`config.mk`:
```
export PLATFORM = ihp-sg13g2
export DESIGN_NAME = riscv_lsu_bridge
export DESIGN_NICKNAME = d
export VERILOG_FILES = /design/src/rtl/riscv_lsu_bridge.sv
export SDC_FILE = /design/constraint.sdc
export NUM_CORES = 1
export LEC_CHECK = 0
export BUFFER_PORTS_ARGS = -buffer_cell sg13g2_buf_2
export CAP_MARGIN = 40
export CORE_UTILIZATION = 35
export DETAILED_ROUTE_END_ITERATION = 16
export GPL_TIMING_DRIVEN = 0
export PLACE_DENSITY = 0.7
export SLEW_MARGIN = 20
export SYNTH_ARGS = -nofsm -noshare
export SYNTH_HDL_FRONTEND = slang
export SYNTH_SLANG_ARGS = --single-unit
```
`constraint.sdc`:
```
create_clock -name clk -period 3.55 [get_ports clk]
set_clock_uncertainty 0.2 [all_clocks]
set_input_delay 0.8875 -clock clk [delete_from_list [all_inputs] [get_ports clk]]
set_output_delay 0.8875 -clock clk [all_outputs]
set_load 0.005 [all_outputs]
```
`src/rtl/riscv_lsu_bridge.sv`:
```
// Load/store bridge from the multicycle RISC-V core data port to a valid/ready bus.
// Optional build macro MISALIGN_SPLIT_EN: word-crossing accesses run as two bus beats.
module riscv_lsu_bridge #(
   parameter int unsigned ADDR_WIDTH = 32,
   parameter int unsigned TIMEOUT    = 255
) (
   input  logic                  clk,
   input  logic                  rst,
   input  logic                  core_req,
   input  logic                  core_we,
   input  logic [ADDR_WIDTH-1:0] core_adr,
   input  logic [31:0]           core_wdata,
   input  logic [2:0]            core_funct3,
   output logic [31:0]           core_rdata,
   output logic                  core_done,
   output logic                  core_busy,
   output logic                  core_fault,
   output logic [1:0]            core_fault_cause,
   output logic                  bus_valid,
   input  logic                  bus_ready,
   output logic                  bus_we,
   output logic [ADDR_WIDTH-1:0] bus_adr,
   output logic [3:0]            bus_be,
   output logic [31:0]           bus_wdata,
   input  logic [31:0]           bus_rdata,
   input  logic                  bus_err
);

   localparam int unsigned CW      = (TIMEOUT < 2) ? 1 : $clog2(TIMEOUT + 1);
   localparam logic [CW-1:0] TO_LAST = CW'((TIMEOUT == 0) ? 0 : TIMEOUT - 1);
   localparam bit          TO_EN   = (TIMEOUT != 0);

   typedef enum logic [1:0] {IDLE, BEAT1, BEAT2, DONE} state_t;
   state_t state, state_d;

   logic [ADDR_WIDTH-1:0] adr_q;
   logic                  we_q;
   logic [31:0]           wdata_q;
   logic [2:0]            f3_q;
   logic [CW-1:0]         cnt;

   logic                  in_illegal, in_misal;
   logic [1:0]            off;
   logic [3:0]            mask;
   logic [ADDR_WIDTH-1:0] base, beat_adr;
   logic [3:0]            beat_be;
   logic [31:0]           beat_wdata, rsel, ext;
   logic                  split, accept, timeout_hit;
   logic                  done_d, fault_d, load_d;
   logic [1:0]            cause_d;

   assign off  = adr_q[1:0];
   assign base = {adr_q[ADDR_WIDTH-1:2], 2'b00};

   always_comb begin
      in_illegal = (core_funct3 == 3'b011) || (core_funct3[2:1] == 2'b11) ||
                   (core_funct3[2] && core_we);
`ifdef MISALIGN_SPLIT_EN
      in_misal = 1'b0;
`else
      in_misal = ((core_funct3[1:0] == 2'b01) && core_adr[0]) ||
                 ((core_funct3[1:0] == 2'b10) && (core_adr[1:0] != 2'b00));
`endif
      case (f3_q[1:0])
         2'b00:   mask = 4'b0001;
         2'b01:   mask = 4'b0011;
         default: mask = 4'b1111;
      endcase
   end

`ifdef MISALIGN_SPLIT_EN
   logic [31:0] rdata1_q;
   logic [7:0]  be8;
   logic [63:0] w64, r64;
   logic        in_b2;

   // Lane mask and data span two words; the upper half belongs to beat 2.
   assign in_b2      = (state == BEAT2);
   assign be8        = {4'b0000, mask} << off;
   assign w64        = {32'h0, wdata_q} << {off, 3'b000};
   assign split      = |be8[7:4];
   assign beat_be    = in_b2 ? be8[7:4] : be8[3:0];
   assign beat_wdata = in_b2 ? w64[63:32] : w64[31:0];
   assign beat_adr   = base + (in_b2 ? ADDR_WIDTH'(4) : '0);
   assign r64        = in_b2 ? {bus_rdata, rdata1_q} : {32'h0, bus_rdata};
   assign rsel       = 32'(r64 >> {off, 3'b000});

   always_ff @(posedge clk or posedge rst) begin
      if (rst)
         rdata1_q <= '0;
      else if (state == BEAT1 && accept)
         rdata1_q <= bus_rdata;
   end
`else
   assign split      = 1'b0;
   assign beat_be    = mask << off;
   assign beat_wdata = wdata_q << {off, 3'b000};
   assign beat_adr   = base;
   assign rsel       = bus_rdata >> {off, 3'b000};
`endif

   always_comb begin
      case (f3_q[1:0])
         2'b00:   ext = {{24{~f3_q[2] & rsel[7]}}, rsel[7:0]};
         2'b01:   ext = {{16{~f3_q[2] & rsel[15]}}, rsel[15:0]};
         default: ext = rsel;
      endcase
   end

   assign bus_valid = (state == BEAT1) || (state == BEAT2);
   assign bus_we    = bus_valid & we_q;
   assign bus_adr   = bus_valid ? beat_adr : '0;
   assign bus_be    = bus_valid ? beat_be : '0;
   assign bus_wdata = bus_valid ? beat_wdata : '0;
   assign core_busy = (state != IDLE);

   assign accept      = bus_valid && bus_ready;
   assign timeout_hit = TO_EN && bus_valid && !bus_ready && (cnt == TO_LAST);

   always_comb begin
      state_d = state;
      fault_d = 1'b0;
      cause_d = 2'b00;
      load_d  = 1'b0;
      case (state)
         IDLE: begin
            if (core_req) begin
               if (in_illegal || in_misal) begin
                  state_d = DONE;
                  fault_d = 1'b1;
                  cause_d = 2'b01;
               end else begin
                  state_d = BEAT1;
               end
            end
         end
         BEAT1, BEAT2: begin
            if (accept) begin
               if (bus_err) begin
                  state_d = DONE;
                  fault_d = 1'b1;
                  cause_d = 2'b11;
               end else if (state == BEAT1 && split) begin
                  state_d = BEAT2;
               end else begin
                  state_d = DONE;
                  load_d  = !we_q;
               end
            end else if (timeout_hit) begin
               state_d = DONE;
               fault_d = 1'b1;
               cause_d = 2'b10;
            end
         end
         DONE:    state_d = IDLE;
         default: state_d = IDLE;
      endcase
      done_d = (state_d == DONE);
   end

   always_ff @(posedge clk or posedge rst) begin
      if (rst) begin
         state            <= IDLE;
         adr_q            <= '0;
         we_q             <= 1'b0;
         wdata_q          <= '0;
         f3_q             <= '0;
         cnt              <= '0;
         core_rdata       <= '0;
         core_done        <= 1'b0;
         core_fault       <= 1'b0;
         core_fault_cause <= 2'b00;
      end else begin
         state            <= state_d;
         core_done        <= done_d;
         core_fault       <= fault_d;
         core_fault_cause <= cause_d;
         if (state == IDLE && core_req) begin
            adr_q   <= core_adr;
            we_q    <= core_we;
            wdata_q <= core_wdata;
            f3_q    <= core_funct3;
         end
         if (load_d)
            core_rdata <= ext;
         // Wait counter restarts whenever the beat changes or completes.
         cnt <= (bus_valid && !bus_ready && state_d == state) ? cnt + CW'(1) : '0;
      end
   end

endmodule

```
==> flow_summary.ini, run 1 <==
[layout]
multiInputGateArea_sq_um = 4370
area.growth.synth_to_final_pct = 36.3
layout-drive-gt1-share_pct = 33.6
filler_cell_count = 1721
commonest_cells_after_routing_fill_and_taps_aside = buf_2 (228), dfrbpq_1 (114), mux2_1 (110), buf_1 (65), and2_1 (56)
diodes = 0
layout.area.seq_sq_um = 5580
fin_nets = 980
layout_commonest_cell = buf_2

[logic_synthesis]
part_of_the_yosys_area_used_for_sequential_elements_pct = 52.3
synthesis.instances = 559
synth.ff_latch_count = 114
synth.distinct_cells = 32
post_synth.cell_area_avg_sq_um = 19.1
synthesis.area_sq_um = 10700
synthesis.yosys.warnings = 1

[global_routing]
first_global_vias = 5606
grt_use_total_pct = 8.71
antenna_found_initial = 0
grt_max_degree = 17
gr-total-overflow = 0
global_route_wire_length_before_repair_mm = 42.7

[worst_setup_path]
critPathArrivalTime_ns = 2.25
r2r_setup_slack_ns = 1.63
kind_of_start_point_of_the_critical_path = flop
critical_path_class = reg2out
reg2regPathDepth = 9
critical_path.top_delay_family = buffers and inverters
path_cells = buf_4 -> buf_1 -> buf_8 -> buf_1 -> buf_2 -> buf_1 -> mux2_1 -> nor2_1 -> nor3_1 -> buf_2
crit_fanout = 8
max_stage_delay_ns = 0.24
timing.critical_path.buf_inv = 7
worst_ep_required_time_ns = 2.46
crit_slowest_cell = buf_1
path_common_cell = buf_1
timing.critical_path.to_type = primary output
worst_r2r_endpoint = core_rdata[4]$_DFFE_PP0P_
r2r-start = adr_q[1]$_DFFE_PP0P_

[pwr]
share_comb_of_total_power_pct = 35.3
static_power_due_to_leakage_uw = 1.06
power.share.sequential_pct = 38.6
power_density_relative_to_cell_area_nw_per_um2 = 497
power_switching_share_pct = 27.5
net-switching-power_uw = 1990
peakVddDrop_uv = 5380
design_power_total_uw = 7240
power_frac_clock_pct = 26.1
cellInternalPower_uw = 5250

[worst_hold_path]
startpoint_of_the_tightest_hold_check_path = core_rdata[28]$_DFFE_PP0P_
min_delay_worst_endpoint = core_rdata[28]$_DFFE_PP0P_
hold_path_class = reg2reg
hold_path_depth = 2

[routing]
wl_per_cell_um = 32.4
initialDrtViolationCount = 283
routed_wl_mm = 28.8
detail_route.first_pass.iterations = 4
detail_route.vias_per_cell = 5.66
drcViolationCount = 0
ant_nets = 0
vias = 5022

[die]
fp-row-count = 45
core_area_sq_um = 29600
fp.dieH_um = 210
taps = 0
die-area_sq_um = 44000
ioPinCount = 212
floorplan.initialDensity_pct = 36.1
dieWidth_um = 210

[sta]
drv_fanout = 1
post-route-worst-setup-slack_ns = 0.209
fmaxAchievable_ghz = 0.299
layout_worst_path_cycle_share_pct = 94.1
timing.max_slew.rel_slack_pct = 87.6
setup_violations_final = 0
final_hold_violation_count = 0
tightestPinTransition_ns = 0.311
grt_setup_unrepaired = false
maxSlewViolCount = 0
finalCriticalPeriod_ns = 3.34

[run]
maxCapViolations = 0

[status]
violations_in_the_final_reports = fanout limit
outcome = complete, but fails checks

[placed_design]
detailed_place_hpwl_mm = 23.1
gp_congestion = 0.590
port-buffer-count = 209
place_ws_ns = 0.595

[cts]
post_cts.repair.setup_buffers = 0
clock_path_buffers = 3
cts.repair.resized = 0
clk-insertion-delay-late_ns = 0.36
cts_hold_buffers = 0
numCtsBuffers = 49
clock_tree_from_tritoncts = built
htree_num_levels = 5
clk_transition_reported_paths_ns = 0.03
clock-sinks = 114
cts_root_buf = buf_8
## cells in the mapped netlist, drive strengths merged
| master | instances | share of area (%) |
|---|---|---|
| xor2 | 3 | 0.41 |
| nor2b | 4 | 0.34 |
| a22oi | 40 | 4.1 |
| mux2 | 110 | 19 |
| nand3 | 5 | 0.42 |
| o21ai | 11 | 0.93 |
| or3 | 1 | 0.12 |
| inv | 34 | 1.8 |
| a221oi | 2 | 0.27 |
| nand3b | 1 | 0.12 |
| xnor2 | 4 | 0.54 |
| nand2 | 16 | 1.1 |
| nor2 | 51 | 3.5 |
| nand2b | 3 | 0.25 |
| nand4 | 1 | 0.10 |
| mux4 | 1 | 0.36 |
| or2 | 7 | 0.59 |
| nor4 | 3 | 0.41 |
| a21oi | 34 | 2.9 |
| buf | 46 | 5.0 |
| tielo | 1 | 0.068 |
| dfrbpq | 114 | 52 |
| or4 | 1 | 0.14 |
| nor3 | 10 | 0.85 |
| and2 | 56 | 4.8 |
## state kept, by name (all words and copies together), names as in the netlist
signal,count
adr_q,32
core_rdata,32
wdata_q,32
cnt,8
f3_q,3
core_fault_cause,2
state,2
core_done,1
core_fault,1
we_q,1
## power by group through the flow
stage	Combinational, uW	Sequential, uW	Clock [uW]
finish	2550	2800	1890
floorplan	1480	2740	0
detailed placement	2570	2810	0
CTS	2580	2800	1900
global route	2790	2850	1970
global placement	2430	2810	0
## per-stage QoR
step	util, %	instance area [sq um]	hold WS [ns]	std cells	TNS (ns)
after floorplan	-	10700	0.0817	560	0
after global placement	42.5	12600	0.0853	769	-61.30
after detailed placement	43.8	13000	0.0875	824	0
after CTS	49.2	14600	0.0986	887	0
after global routing	49.2	14600	0.117	887	0
final	49.2	14600	0.0956	887	0
## kinds of logic (layout without fill, tap and decap cells)
logic type,count (synthesis),after routing,synth area share [%]
XOR/XNOR,7,7,0.951
AO/OA/AOI/OAI,87,87,8.20
multiplexers,111,111,19.0
other,1,2,0.0679
AND/OR/NAND/NOR,159,159,12.7
flip-flops,114,114,52.3
buffers and inverters,80,407,6.81
## worst register-to-register path, stage by stage (launching register included)
cell and delay [ns]:
dfrbpq_1 0.19, buf_4 0.11, buf_1 0.22, buf_8 0.14
buf_1 0.24, buf_2 0.18, buf_1 0.22, nand2_1 0.10
o21ai_1 0.08, mux2_1 0.13
## worst max path at each step
stage / start / to / cells after the start
after detailed placement: adr_q[1]$_DFFE_PP0P_ / bus_wdata[30] / 10
after global placement: rst / core_rdata[20]$_DFFE_PP0P_ / 2
after floorplan: rst / adr_q[0]$_DFFE_PP0P_ / 1
after global routing: adr_q[1]$_DFFE_PP0P_ / bus_wdata[30] / 10
final: adr_q[1]$_DFFE_PP0P_ / bus_wdata[30] / 10
after CTS: adr_q[1]$_DFFE_PP0P_ / bus_wdata[30] / 10
## routing by layer
metal	vias up	wire length [um]	track usage, %	part of all wire [%]
Metal5	-	17	0	0.059
Metal4	2	231	0.0700	0.80
Metal3	46	14000	15.1	49
Metal2	2322	14600	20.2	51
Metal1	2652	-	-	-
## cell type report
| class | count | area share (%) |
|---|---|---|
| Clock inverter | 14 | 0.523 |
| Inverter | 34 | 1.31 |
| Sequential cell | 114 | 38.3 |
| Timing Repair Buffer | 264 | 15.8 |
| Buffer | 46 | 3.69 |
| Clock buffer | 49 | 10.3 |
| Multi-Input combinational cell | 364 | 30.0 |
| Tie cell | 2 | 0.0996 |
Power figures use the tool's default switching activity.
==> inputs of run 2 (changes only) <==
Settings changed: CORE_UTILIZATION 35 to 47, PLACE_DENSITY 0.7 to 0.86, SLEW_MARGIN 20 to not set.
==> run 2 against run 1 <==
Compared with the run above:
- the flow still finishes with violations (fanout limit)
- utilization grew 17 points
- critical path depth stayed put
- routed wire length shrank 5.0%
- sequential cell count is the same
- design area stayed put
- worst hold slack better by 0.0016 ns
- global-route usage increased by 1.7 points
- die area decreased by 22%
- critical endpoint unchanged
- largest cell class unchanged
- highest routed layer unchanged
==> flow_summary.ini, run 2 (synthesis gave the netlist of run 1 again) <==
[die]
core_area_sq_um = 22100
dieWidth_um = 186
floorplan.initialDensity_pct = 48.3
die-area_sq_um = 34500
ioPinCount = 212
fp-row-count = 39
taps = 0
fp.dieH_um = 186

[sta]
layout_worst_path_cycle_share_pct = 92.3
setup_violations_final = 0
maxSlewViolCount = 0
tightestPinTransition_ns = 0.277
timing.max_slew.rel_slack_pct = 88.9
final_hold_violation_count = 0
finalHoldWorstSlack_ns = 0.0972
finalCriticalPeriod_ns = 3.28
fmaxAchievable_ghz = 0.305
grt_setup_unrepaired = false
drv_fanout = 1
setup_total_negative_slack_ns = 0

[run]
maxCapViolations = 0

[worst_setup_path]
kind_of_start_point_of_the_critical_path = flop
max_stage_delay_ns = 0.23
critical_path_class = reg2out
path_cells = buf_4 -> buf_1 -> buf_8 -> buf_1 -> buf_2 -> buf_1 -> mux2_1 -> nor2_1 -> nor3_1 -> buf_2
path_common_cell = buf_1
crit_slowest_cell = buf_1
timing.critical_path.to_type = primary output
worst_ep_required_time_ns = 2.46
crit_start = adr_q[1]$_DFFE_PP0P_
r2r-start = adr_q[1]$_DFFE_PP0P_
critPathArrivalTime_ns = 2.19
crit_fanout = 8

[cts]
cts_hold_buffers = 0
clk-insertion-delay-late_ns = 0.36
clock_tree_from_tritoncts = built
htree_num_levels = 5
cts.repair.resized = 0
clk_transition_reported_paths_ns = 0.02
cts_root_buf = buf_8
post_cts.repair.setup_buffers = 0
numCtsBuffers = 49
clock_path_buffers = 3
clock-sinks = 114

[global_routing]
antenna_found_initial = 0
first_global_vias = 5412
gr-total-overflow = 0
grt_use_total_pct = 10.4
grt_max_degree = 17
global_route_wire_length_before_repair_mm = 39.9

[worst_hold_path]
hold_path_class = reg2reg
startpoint_of_the_tightest_hold_check_path = core_rdata[31]$_DFFE_PP0P_

[routing]
initialDrtViolationCount = 319
routed-wl-metal4_um = 603
ant_nets = 0
wl_per_cell_um = 30.8
dr_wl_metal3_mm = 12.3
drcViolationCount = 0
vias = 5175
routed_wl_mm = 27.3
route.layer.metal2.wl_mm = 14.4
detail_route.vias_per_cell = 5.83
detail_route.first_pass.iterations = 4

[placed_design]
detailed_place_hpwl_mm = 21.8
port-buffer-count = 209
gp_congestion = 0.575

[layout]
area.growth.synth_to_final_pct = 36.3
fin_nets = 980
layout-drive-gt1-share_pct = 33.6
commonest_cells_after_routing_fill_and_taps_aside = buf_2 (228), dfrbpq_1 (114), mux2_1 (110), buf_1 (65), and2_1 (56)
biggestRegsByFlops = adr_q x32, core_rdata x32, wdata_q x32
layout_commonest_cell = buf_2
diodes = 0

[pwr]
static_power_due_to_leakage_uw = 0.604
power_density_relative_to_cell_area_nw_per_um2 = 494
peakVddDrop_uv = 8050

[status]
violations_in_the_final_reports = fanout limit
outcome = complete, but fails checks
## run 2: area by class of cell
class / count / area [sq um]
Timing Repair Buffer: 264 / 2300
Inverter: 34 / 191
Fill cell: 1045 / 7580
Tie cell: 2 / 14.5
Clock buffer: 49 / 1500
Buffer: 46 / 537
Sequential cell: 114 / 5580
Multi-Input combinational cell: 364 / 4370
Clock inverter: 14 / 76.2
## run 2: metrics by stage
| step | setup slack, ns | instance area, sq um | cells | utilization (%) | power, uW |
|---|---|---|---|---|---|
| floorplan | 0.299 | 10700 | 560 | - | 4220 |
| CTS | 0.278 | 14600 | 887 | 65.8 | 7230 |
| global route | 0.133 | 14600 | 887 | 65.8 | 7560 |
| global placement | -0.482 | 12600 | 769 | 56.9 | 5190 |
| detailed placement | 0.665 | 13000 | 824 | 58.7 | 5340 |
| finish | 0.273 | 14600 | 887 | 65.8 | 7200 |
## run 2: critical path: cells and delay by family (launching register included)
family / cells / cell delay (ns)
buf+inv: 7 / 1.22
simple gates: 2 / 0.24
flops: 1 / 0.19
mux: 1 / 0.18
## run 2: path summary, 6_finish.rpt
kind                                               to  cells past startpoint  slack (ns)
setup / recovery                        bus_wdata[30]                     10        0.27
hold / removal             core_rdata[31]$_DFFE_PP0P_                      2         0.1
setup reg to reg            core_rdata[1]$_DFFE_PP0P_                      9        1.69
hold reg to reg            core_rdata[31]$_DFFE_PP0P_                      2         0.1
max in group asynchronous       adr_q[21]$_DFFE_PP0P_                      6        1.74
min in group asynchronous        adr_q[6]$_DFFE_PP0P_                      4        0.84
## run 2: power by group
| part | switching (uW) | internal [uW] |
|---|---|---|
| Sequential | 224 | 2560 |
| Combinational | 1200 | 1340 |
| Clock | 530 | 1340 |
## run 2: layer usage
layer | track usage (%) | part of all wire [%] | vias up
Metal5 | 0 | 0.081 | -
Metal4 | 0 | 2.2 | 6
Metal3 | 16.6 | 45 | 110
Metal2 | 26.0 | 53 | 2408
Metal1 | - | - | 2651
==> inputs of run 3 (changes only) <==
Settings changed: CAP_MARGIN 40 to 10, CELL_PAD_IN_SITES_DETAIL_PLACEMENT set to 1, CELL_PAD_IN_SITES_GLOBAL_PLACEMENT set to 2, CORE_UTILIZATION 47 to 34, PLACE_DENSITY 0.86 to 0.93.
==> run 3 against run 2 <==
Compared with the run above:
- the flow still finishes with violations (fanout limit)
- register-to-register slack lost 0.16 ns
- first-iteration DRC count fell by 27%
- via count up 0.54%
- sequential power barely moved
- die area increased by 31%
==> flow_summary.ini, run 3 (synthesis gave the netlist of run 1 again) <==
[layout]
filler_cell_count = 2057
diodes = 0
layout-drive-gt1-share_pct = 33.6
area.growth.synth_to_final_pct = 36.3
commonest_cells_after_routing_fill_and_taps_aside = buf_2 (228), dfrbpq_1 (114), mux2_1 (110), buf_1 (64), and2_1 (56)
finalInstanceArea_sq_um = 14600
layout_commonest_cell = buf_2
biggestRegsByFlops = adr_q x32, core_rdata x32, wdata_q x32
fin_nets = 979

[worst_setup_path]
critical_path_class = reg2out
r2r-start = adr_q[1]$_DFFE_PP0P_
r2r_setup_slack_ns = 1.53
crit_slowest_cell = buf_1
kind_of_start_point_of_the_critical_path = flop
path_cells = buf_4 -> buf_1 -> buf_8 -> buf_1 -> buf_2 -> buf_1 -> mux2_1 -> nor2_1 -> nor3_1 -> buf_2
critPathArrivalTime_ns = 2.20
reg2regPathDepth = 9
critical_path.top_delay_family = buffers and inverters
timing.critical_path.buf_inv = 7
worst_r2r_endpoint = core_rdata[2]$_DFFE_PP0P_
timing.critical_path.to_type = primary output
crit_fanout = 8
worst_ep_required_time_ns = 2.46
max_stage_delay_ns = 0.25
path_common_cell = buf_1

[die]
floorplan.initialDensity_pct = 34.8
die-area_sq_um = 45100
fp-row-count = 46
fp.dieH_um = 212
dieWidth_um = 212
ioPinCount = 212
core_area_sq_um = 30700
taps = 0

[sta]
tightestPinTransition_ns = 0.331
post-route-worst-setup-slack_ns = 0.265
timing.max_slew.rel_slack_pct = 86.8
layout_worst_path_cycle_share_pct = 92.5
maxSlewViolCount = 0
final_hold_violation_count = 0
finalCriticalPeriod_ns = 3.28
fmaxAchievable_ghz = 0.304
drv_fanout = 1
grt_setup_unrepaired = false
setup_violations_final = 0

[status]
outcome = complete, but fails checks
violations_in_the_final_reports = fanout limit

[global_routing]
first_global_vias = 5878
global_route_wire_length_before_repair_mm = 47.1
grt_max_degree = 17
grt_use_total_pct = 9.54
gr-total-overflow = 0
antenna_found_initial = 0

[pwr]
power_density_relative_to_cell_area_nw_per_um2 = 503
peakVddDrop_uv = 4560
static_power_due_to_leakage_uw = 1.04

[placed_design]
placed_cell_area_sq_um = 13000
gp_congestion = 0.609
port-buffer-count = 209
detailed_place_hpwl_mm = 25.1
place_ws_ns = 0.661

[cts]
clock-sinks = 114
cts_root_buf = buf_8
numCtsBuffers = 49
cts_hold_buffers = 0
clk-insertion-delay-late_ns = 0.37
clk_transition_reported_paths_ns = 0.03
htree_num_levels = 5
post_cts.repair.setup_buffers = 0
clock_path_buffers = 3
clock_tree_from_tritoncts = built
cts.repair.resized = 0

[routing]
ant_nets = 0
routed_wl_mm = 32.1
detail_route.first_pass.iterations = 4
dr_wl_metal3_mm = 15.9
routed-wl-metal4_um = 314
vias = 5203
detail_route.vias_per_cell = 5.87
initialDrtViolationCount = 234
route.layer.metal2.wl_mm = 15.9
drcViolationCount = 0
wl_per_cell_um = 36.2

[worst_hold_path]
startpoint_of_the_tightest_hold_check_path = core_rdata[13]$_DFFE_PP0P_
hold_path_depth = 2
min_delay_worst_endpoint = core_rdata[13]$_DFFE_PP0P_
hold_path_class = reg2reg

[run]
maxCapViolations = 0
run 3: cell count changes in the layout (fill, tap and decap cells not counted):
cell / delta
buf_1: -1
run 3: report_power, final:
part	internal (uW)	switching (uW)	total [uW]
clock network	1350	542	1890
logic	1350	1290	2640
registers	2560	239	2800
run 3: worst min-delay path, cell delays in order, from the launching register on:
cell      delay, ns
dfrbpq_1       0.18
inv_1          0.03
a22oi_1        0.05
run 3: cell type report:
| class | count | area (sq um) | area share (%) |
|---|---|---|---|
| flip-flops and latches | 114 | 5580 | 38.3 |
| multi-input cells | 364 | 4370 | 30.0 |
| repair buffers | 263 | 2290 | 15.7 |
| clock buffers | 49 | 1500 | 10.3 |
| plain buffers | 46 | 537 | 3.69 |
| inverters | 34 | 191 | 1.31 |
| clock inverters | 14 | 76.2 | 0.523 |
| tie cells | 2 | 14.5 | 0.0997 |
run 3: layer usage:
layer   track usage (%)  vias up  share of wire (%)
Metal1                -     2654                  -
Metal2             21.8     2493                 49
Metal3             16.8       54                 49
Metal4           0.0392        2               0.98
Metal5                0        -               0.11
run 3: per-stage QoR:
step	instances	TNS [ns]	utilization [%]	total power (uW)	hold WS, ns
floorplan	560	0	-	4220	0.0817
global placement	769	-59.56	41.0	5290	0.0846
detailed placement	823	0	42.3	5440	0.0911
CTS	886	0	47.4	7370	0.100
global route	886	0	47.4	7710	0.118
finish	886	0	47.4	7330	0.0991
run 3: worst max-delay path by stage:
stage                                    start                         end  slack [ns]  cells after the start
after global routing      adr_q[1]$_DFFE_PP0P_               bus_wdata[27]         0.1                     10
final                     adr_q[1]$_DFFE_PP0P_               bus_wdata[28]        0.27                     10
after floorplan                            rst        adr_q[0]$_DFFE_PP0P_        0.30                      1
after detailed placement  adr_q[1]$_DFFE_PP0P_               bus_wdata[28]        0.66                     10
after CTS                 adr_q[1]$_DFFE_PP0P_               bus_wdata[28]        0.25                     10
after global placement                     rst  core_rdata[29]$_DFFE_PP0P_       -0.58                      2
